`src/rtl/button_pkg.sv`:
```
// Shared defaults and arbiter state encoding for the push-button front end.
package button_pkg;

  localparam int unsigned N_BTN_DEFAULT           = 4;
  localparam int unsigned DEBOUNCE_CYCLES_DEFAULT = 50000;

  typedef enum logic {
    ARB_IDLE  = 1'b0,
    ARB_OFFER = 1'b1
  } arb_state_t;

endpackage

```
`src/rtl/button_debouncer.sv`:
```
// One button bit: 2-flop synchroniser, stable-run debounce counter, debounced
// level and a registered one-cycle press pulse on each accepted 0->1 change.
module button_debouncer #(
  parameter int unsigned DEBOUNCE_CYCLES = 50000
) (
  input  logic clk,
  input  logic reset,
  input  logic raw_i,
  output logic level_o,
  output logic press_o
);

  localparam int unsigned CNT_W = $clog2(DEBOUNCE_CYCLES + 1);

  logic             sync1_q, sync2_q;
  logic [CNT_W-1:0] cnt_q, cnt_d;
  logic             level_q, level_d;
  logic             press_q, press_d;

  always_ff @(posedge clk) begin
    if (reset) begin
      sync1_q <= 1'b0;
      sync2_q <= 1'b0;
      cnt_q   <= '0;
      level_q <= 1'b0;
      press_q <= 1'b0;
    end else begin
      sync1_q <= raw_i;
      sync2_q <= sync1_q;
      cnt_q   <= cnt_d;
      level_q <= level_d;
      press_q <= press_d;
    end
  end

  // Any agreeing cycle restarts the run; the final differing cycle flips the level.
  always_comb begin
    cnt_d   = '0;
    level_d = level_q;
    press_d = 1'b0;
    if (sync2_q != level_q) begin
      if (cnt_q == CNT_W'(DEBOUNCE_CYCLES - 1)) begin
        level_d = ~level_q;
        press_d = ~level_q;
      end else begin
        cnt_d = cnt_q + CNT_W'(1);
      end
    end
  end

  assign level_o = level_q;
  assign press_o = press_q;

endmodule

```
`src/rtl/button_event_arbiter.sv`:
```
// Debounces N buttons, latches presses as pending requests and offers them
// round-robin on a valid/ready event stream with one idle bubble per event.
module button_event_arbiter
  import button_pkg::*;
#(
  parameter int unsigned N_BTN           = N_BTN_DEFAULT,
  parameter int unsigned DEBOUNCE_CYCLES = DEBOUNCE_CYCLES_DEFAULT,
  localparam int unsigned ID_W           = $clog2(N_BTN)
) (
  input  logic             clk,
  input  logic             reset,
  input  logic [N_BTN-1:0] btn_raw,
  output logic             evt_valid,
  input  logic             evt_ready,
  output logic [ID_W-1:0]  evt_id,
  output logic [N_BTN-1:0] btn_level,
  output logic             evt_dropped
);

  logic [N_BTN-1:0] level_w, press_w;

  for (genvar g = 0; g < N_BTN; g++) begin : g_btn
    button_debouncer #(
      .DEBOUNCE_CYCLES(DEBOUNCE_CYCLES)
    ) u_deb (
      .clk    (clk),
      .reset  (reset),
      .raw_i  (btn_raw[g]),
      .level_o(level_w[g]),
      .press_o(press_w[g])
    );
  end

  arb_state_t       state_q, state_d;
  logic [N_BTN-1:0] pending_q, pending_d;
  logic [ID_W-1:0]  evt_id_q, evt_id_d;
  logic [ID_W-1:0]  last_q, last_d;
  logic             evt_valid_q, evt_valid_d;
  logic             dropped_q, dropped_d;
  logic [N_BTN-1:0] clr_c;
  logic [ID_W-1:0]  pick_c;
  logic             pick_found_c;

  always_ff @(posedge clk) begin
    if (reset) begin
      state_q     <= ARB_IDLE;
      pending_q   <= '0;
      evt_id_q    <= '0;
      last_q      <= ID_W'(N_BTN - 1);
      evt_valid_q <= 1'b0;
      dropped_q   <= 1'b0;
    end else begin
      state_q     <= state_d;
      pending_q   <= pending_d;
      evt_id_q    <= evt_id_d;
      last_q      <= last_d;
      evt_valid_q <= evt_valid_d;
      dropped_q   <= dropped_d;
    end
  end

  // First pending request strictly after the last grant, wrapping modulo N_BTN.
  always_comb begin
    int unsigned idx;
    idx          = 0;
    pick_c       = '0;
    pick_found_c = 1'b0;
    for (int unsigned k = 1; k <= N_BTN; k++) begin
      idx = (int'(last_q) + k) % N_BTN;
      if (!pick_found_c && pending_q[ID_W'(idx)]) begin
        pick_found_c = 1'b1;
        pick_c       = ID_W'(idx);
      end
    end
  end

  always_comb begin
    state_d     = state_q;
    evt_id_d    = evt_id_q;
    last_d      = last_q;
    evt_valid_d = evt_valid_q;
    clr_c       = '0;
    case (state_q)
      ARB_IDLE: begin
        if (pick_found_c) begin
          evt_id_d    = pick_c;
          evt_valid_d = 1'b1;
          state_d     = ARB_OFFER;
        end
      end
      ARB_OFFER: begin
        if (evt_ready) begin
          clr_c[evt_id_q] = 1'b1;
          last_d          = evt_id_q;
          evt_valid_d     = 1'b0;
          state_d         = ARB_IDLE;
        end
      end
      default: state_d = ARB_IDLE;
    endcase
    // A press landing on the slot being cleared survives as a fresh request.
    pending_d = (pending_q & ~clr_c) | press_w;
    dropped_d = |(press_w & pending_q & ~clr_c);
  end

  assign evt_valid   = evt_valid_q;
  assign evt_id      = evt_id_q;
  assign btn_level   = level_w;
  assign evt_dropped = dropped_q;

endmodule

```
`config.mk`:
```
export PLATFORM = ihp-sg13g2
export DESIGN_NAME = button_event_arbiter
export DESIGN_NICKNAME = d
export VERILOG_FILES = /design/src/rtl/button_pkg.sv /design/src/rtl/button_debouncer.sv /design/src/rtl/button_event_arbiter.sv
export SDC_FILE = /design/constraint.sdc
export NUM_CORES = 1
export LEC_CHECK = 0
export ABC_AREA = 1
export BUFFER_PORTS_ARGS = -buffer_cell sg13g2_buf_2
export CAP_MARGIN = 20
export CORE_ASPECT_RATIO = 1.5
export CORE_UTILIZATION = 56
export CTS_BUF_LIST = sg13g2_buf_4 sg13g2_buf_8 sg13g2_buf_16
export DETAILED_ROUTE_END_ITERATION = 7
export GPL_TIMING_DRIVEN = 1
export PLACE_DENSITY_LB_ADDON = 0.08
export SLEW_MARGIN = 20
export SYNTH_ARGS = -nofsm -noshare
export SYNTH_HDL_FRONTEND = slang
export SYNTH_SLANG_ARGS = --single-unit
```
`constraint.sdc`:
```
create_clock -name clk -period 3.51 [get_ports clk]
set_input_delay 0.351 -clock clk [delete_from_list [all_inputs] [get_ports clk]]
set_output_delay 0.351 -clock clk [all_outputs]
set_load 0.02 [all_outputs]
```
==> results.cfg, run 1 <==
[run_status]
status = finished, violations left
violations = max-fanout violations

[setup_path]
cp_common_cell = nor3_2
critPathMaxFanout = 5
reg2regPathDepth = 9
worstPathArrival_ns = 1.78
critPathTopFamily = simple AND/OR/NAND/NOR gates
slowest_stage = nand4_1
slowest_delay_ns = 0.23
path_cells = nand2_2 > nor3_2 > nand4_1 > nor3_2 > nand4_1 > nor3_2 > nand2_2 > nand2b_2 > nor2b_2
rrSetupSlack_ns = 1.91
cp-start-kind = flop
rr_startpoint = g_btn[1].u_deb.cnt_q[0]
path_buf_inv = 0
r2r_end = g_btn[1].u_deb.cnt_q[15]
endpoint_kind = flop
startpoint = g_btn[1].u_deb.cnt_q[0]
worst-setup-path-type = flop to flop
critPathRequiredTime_ns = 3.69

[finish]
diodes = 0
layout_common_cells = nor2_1 (94), dfrbpq_1 (91), tiehi (91)
layout_commonest_cell = nor2_1
syn2layout_area_growth_pct = 19.98
fin_nets = 614
drive_gt1_share_pct = 9.672
post-route-util_pct = 69.32

[sta]
drv_fanout = 1
clock_skew_ns = 0.008888
worstMarginPinSlew_ns = 0.2198
post-route-period-util_pct = 45.57
setup_violations = 0
post-route-min-period_ns = 1.600
clock.fmax_ghz = 0.6251
slew_viol_final = 0
rsz0062_at_grt = no
slew_headroom_pct = 91.23
tns_ns = 0
hold_viol = 0

[synthesis]
avgSynthCellArea_sq_um = 15.88
syn_inst = 486
synth-seq-area-share_pct = 57.76
ys_warn_count = 1
syn_area_sq_um = 7718
synth_ff_type = dfrbpq_1
synth-seq-cells = 91
yosys.cell_types.count = 22

[routing]
first_pass_iters = 4
antenna_left = 0
drc = 0
wire_per_inst_um = 16.46
vias = 3072
drt_iter0_drc = 145
via_per_inst = 5.036
wl_um = 10040

[grt]
overflow = 0
grt_pass1_wl_um = 17420
grtUsageTotal_pct = 6.570
grt_antenna_before_repair = 0
grt_pass1_vias = 3109
grt_max_degree = 17

[clock_tree]
cts.repair.resized = 0
cts_setup_buffers = 0
cts_root_buf = buf_8
clock_path_buffers = 2
clock-sinks = 91
clk_pin_slew_ns = 0.03
numCtsBuffers = 17
hold_buffers = 0
clk_latency_ns = 0.30
cts_max_level = 4
cts_tree = built

[die]
chipHeight_um = 178.8
initial_utilization_pct = 57.78
core_area_sq_um = 13360
die_area_sq_um = 23390
chipWidth_um = 130.9
taps = 0
num_rows = 37
io-pin-count = 15

[min_path]
hold_start = btn_raw[0]
min_path_cells = 2
hp-class = input pin to flop
hold_end = g_btn[0].u_deb.sync1_q

[power]
ir_drop_mv = 8.157
p_leak_uw = 0.3079
power.density_nw_per_um2 = 261.9

[placement]
place_congestion = 0.4684
place_hpwl_um = 7681
port_buffers = 14

[flow_run]
cap_violations = 0
## kinds of logic after synthesis
kind of cell	synth area share, %
AND/OR/NAND/NOR	31.38
other	0.09403
XOR/XNOR	0.9403
flip-flops	57.76
buffers and inverters	6.535
AO/OA/AOI/OAI	3.291
## layer usage
| layer | wire [um] | vias up | global-route usage, % |
|---|---|---|---|
| Metal1 | - | 1777 | - |
| Metal2 | 6418 | 1268 | 19.96 |
| Metal3 | 3450 | 27 | 8.094 |
| Metal4 | 171 | 0 | 0 |
| Metal5 | 0 | - | 0 |
## Yosys cell counts, types with 3 or more instances
cell type	n	area share (%)
and2_1	3	0.35
inv_1	78	5.5
nand2_2	8	1.1
buf_1	11	1.0
nand3_1	11	1.3
a21oi_1	14	1.6
nand2b_2	4	0.75
nor3_2	12	2.5
nand2_1	38	3.6
nor2b_2	4	0.66
nor2_1	94	8.8
o21ai_1	14	1.6
xnor2_1	3	0.56
nor4_1	8	1.1
nor3_1	55	6.5
nand4_1	11	1.6
nor2b_1	16	1.9
nand3b_1	6	0.99
dfrbpq_1	91	58
## power by group
group | internal (uW) | switching, uW | total, uW
Sequential | 1410 | 1.63 | 1410
Combinational | 6.52 | 20.2 | 26.8
Clock | 686 | 305 | 991
## metrics by stage
stage	setup slack [ns]	cell area [sq um]	cells	total power [uW]	hold slack, ns
2_1_floorplan	2.187	8372	576	1440	0.2464
3_3_place_gp	1.980	8484	588	1445	0.2479
3_5_place_dp	1.911	8484	588	1446	0.2478
4_1_cts	1.895	9261	610	2445	0.1844
5_1_grt	1.737	9261	610	2486	0.1701
6_report	1.910	9261	610	2425	0.2048
## worst max-delay path by stage
stage	to	cells after the start	slack, ns
floorplan	g_btn[1].u_deb.cnt_q[15]	9	2.19
global placement	g_btn[1].u_deb.cnt_q[15]	9	1.98
detailed placement	g_btn[1].u_deb.cnt_q[15]	9	1.91
CTS	g_btn[1].u_deb.cnt_q[15]	9	1.90
global route	g_btn[1].u_deb.cnt_q[15]	9	1.74
finish	g_btn[1].u_deb.cnt_q[15]	9	1.91
## flip-flops by register name (all words and copies together), names as in the netlist
register             count
evt_dropped              1
pending_q                4
g_btn.u_deb.sync2_q      4
g_btn.u_deb.press_o      4
evt_id                   2
last_q                   2
g_btn.u_deb.cnt_q       64
state_q                  1
g_btn.u_deb.level_o      4
evt_valid                1
g_btn.u_deb.sync1_q      4
## layout make-up
cell class / instances / area, sq um
multi-input cells: 305 / 2749
clock inverters: 5 / 27.22
clock buffers: 17 / 749.3
inverters: 78 / 424.6
flip-flops and latches: 91 / 4458
fillers: 613 / 4099
tie cells: 91 / 660.4
repair buffers: 23 / 192.3
Note: power is estimated with default switching activity, not from simulation.
==> run 2, diff against run 1 <==
--- a/config.mk
+++ b/config.mk
@@ -9,7 +9,7 @@
 export BUFFER_PORTS_ARGS = -buffer_cell sg13g2_buf_2
 export CAP_MARGIN = 20
 export CORE_ASPECT_RATIO = 1.5
-export CORE_UTILIZATION = 56
+export CORE_UTILIZATION = 54
 export CTS_BUF_LIST = sg13g2_buf_4 sg13g2_buf_8 sg13g2_buf_16
 export DETAILED_ROUTE_END_ITERATION = 7
 export GPL_TIMING_DRIVEN = 1
==> constraint.sdc (replaced) <==
create_clock -name clk -period 1.3 [get_ports clk]
set_input_delay 0.13 -clock clk [delete_from_list [all_inputs] [get_ports clk]]
set_output_delay 0.13 -clock clk [all_outputs]
set_load 0.02 [all_outputs]
==> results.cfg, run 2 (same netlist as run 1, synthesis figures left out) <==
[run_status]
status = finished, violations left
violations = max-fanout violations, negative setup slack

[min_path]
hp-class = input pin to flop
hold_start = reset

[power]
p_leak_uw = 0.3168
ir_drop_mv = 9.110
finalPower_uw = 6569
power.density_nw_per_um2 = 677.8

[routing]
drt_iter0_drc = 185
drc = 0
vias = 3238
via_per_inst = 5.036
wl_um = 10780
first_pass_iters = 4
antenna_left = 0
wire_per_inst_um = 16.77

[finish]
final_cell_area_sq_um = 9693
multi_input_area_sq_um = 2847
layout_common_cells = tiehi (91), nor2_1 (88), dfrbpq_1 (81)
fin_nets = 647
top_register = g_btn.u_deb.cnt_q
regArea_sq_um = 4476
diodes = 0
largest_reg_flops = 64
layout_commonest_cell = tiehi
syn2layout_area_growth_pct = 25.58
drive_gt1_share_pct = 15.71
nFillCells = 658

[die]
taps = 0
initial_utilization_pct = 55.42
num_rows = 38
io-pin-count = 15
die_area_sq_um = 24060
chipWidth_um = 132.6
chipHeight_um = 181.4
core_area_sq_um = 13930

[sta]
setup_violations = 1
slew_headroom_pct = 92.64
slew_viol_final = 0
whs_ns = 0.02210
drv_fanout = 1
clock.fmax_ghz = 0.7598
rsz0062_at_grt = yes
post-route-min-period_ns = 1.316
setup_slack_ns = -0.01607
hold_viol = 0
clock_skew_ns = 0.004678
worstMarginPinSlew_ns = 0.1845
post-route-period-util_pct = 101.2

[setup_path]
critPathMaxFanout = 4
slowest_stage = dfrbpq_2
path_buf_inv = 0
critPathRequiredTime_ns = 1.48
endpoint_kind = flop
cp-start-kind = flop
cp_common_cell = nor3_2
critPathTopFamily = simple AND/OR/NAND/NOR gates
startpoint = g_btn[3].u_deb.cnt_q[0]
rr_startpoint = g_btn[3].u_deb.cnt_q[0]
slowest_delay_ns = 0.19
path_cells = nand2_2 > nor3_2 > nand4_1 > nor3_2 > nand4_1 > nor3_2 > nand2_2 > nand2b_2 > nor2b_2
worst-setup-path-type = flop to flop
worstPathArrival_ns = 1.49

[grt]
grt_antenna_before_repair = 0
grt_max_degree = 17
grtUsageTotal_pct = 6.608
overflow = 0
grt_pass1_wl_um = 18270
grt_pass1_vias = 3265

[clock_tree]
clock_path_buffers = 2
numCtsBuffers = 17
clk_latency_ns = 0.29
cts_tree = built
clk_pin_slew_ns = 0.03
cts_max_level = 4
cts_root_buf = buf_8
clock-sinks = 91

[placement]
place_hpwl_um = 7999
place_ws_ns = -0.007751
place_congestion = 0.4744
port_buffers = 14
placed_area_sq_um = 8629

[flow_run]
cap_violations = 0
==> run 2: cell types whose count changed in the layout (fill, tap and decap cells not counted), sizes merged <==
cell	before	now
dlygate4sd3	0	4
buf	40	69
==> run 2: report_power, final <==
| part | switching (uW) | internal (uW) |
|---|---|---|
| combinational | 57.8 | 27.4 |
| clock | 830 | 1850 |
| sequential | 4.18 | 3800 |
| total | 892 | 5680 |
==> run 2: stage by stage <==
step	TNS, ns	util (%)	instances
2_1_floorplan	-0.07688	-	576
3_3_place_gp	0	61.96	605
3_5_place_dp	-0.007751	61.96	605
4_1_cts	-0.01433	68.03	631
5_1_grt	-0.7533	69.59	643
6_report	-0.01607	69.59	643
==> run 2: worst register-to-register path, delay by kind of cell (launching register included) <==
kind / cells / stage delay (ns)
flops: 1 / 0.19
simple gates: 9 / 1.02
==> run 2: area by class of cell <==
cell class                 instances  share of cell area [%]
sequential                        91                   46.18
multi-input combinational        305                   29.37
clock buffer                      17                   7.731
tie                               91                   6.814
timing repair buffer              56                   5.129
inverter                          78                   4.493
clock inverter                     5                  0.2808
==> run 2: what timing repair did <==
item                                    in CTS  in global routing
pin swaps                                    0                  2
hold buffers                                 4                  0
resized for setup                            2                 36
endpoints found under the setup margin       1                 40
setup buffers                                0                 12
endpoints found under the hold margin        4                  0
==> run 2: final timing paths <==
path	to	slack (ns)	cells past startpoint
worst max register to register	g_btn[3].u_deb.cnt_q[15]	-0.02	9
worst min-delay path	pending_q[2]	0.02	2
worst min register to register	g_btn[3].u_deb.sync2_q	0.26	1
worst max-delay path	g_btn[3].u_deb.cnt_q[15]	-0.02	9
==> run 2: metal layers <==
| layer | part of all wire [%] | GRT usage [%] | wire, um | vias to the layer above |
|---|---|---|---|---|
| Metal5 | 0 | 0 | 0 | - |
| Metal3 | 35 | 8.758 | 3721 | 65 |
| Metal4 | 3.1 | 0.2495 | 332 | 0 |
| Metal2 | 62 | 18.62 | 6728 | 1320 |
| Metal1 | - | - | - | 1853 |
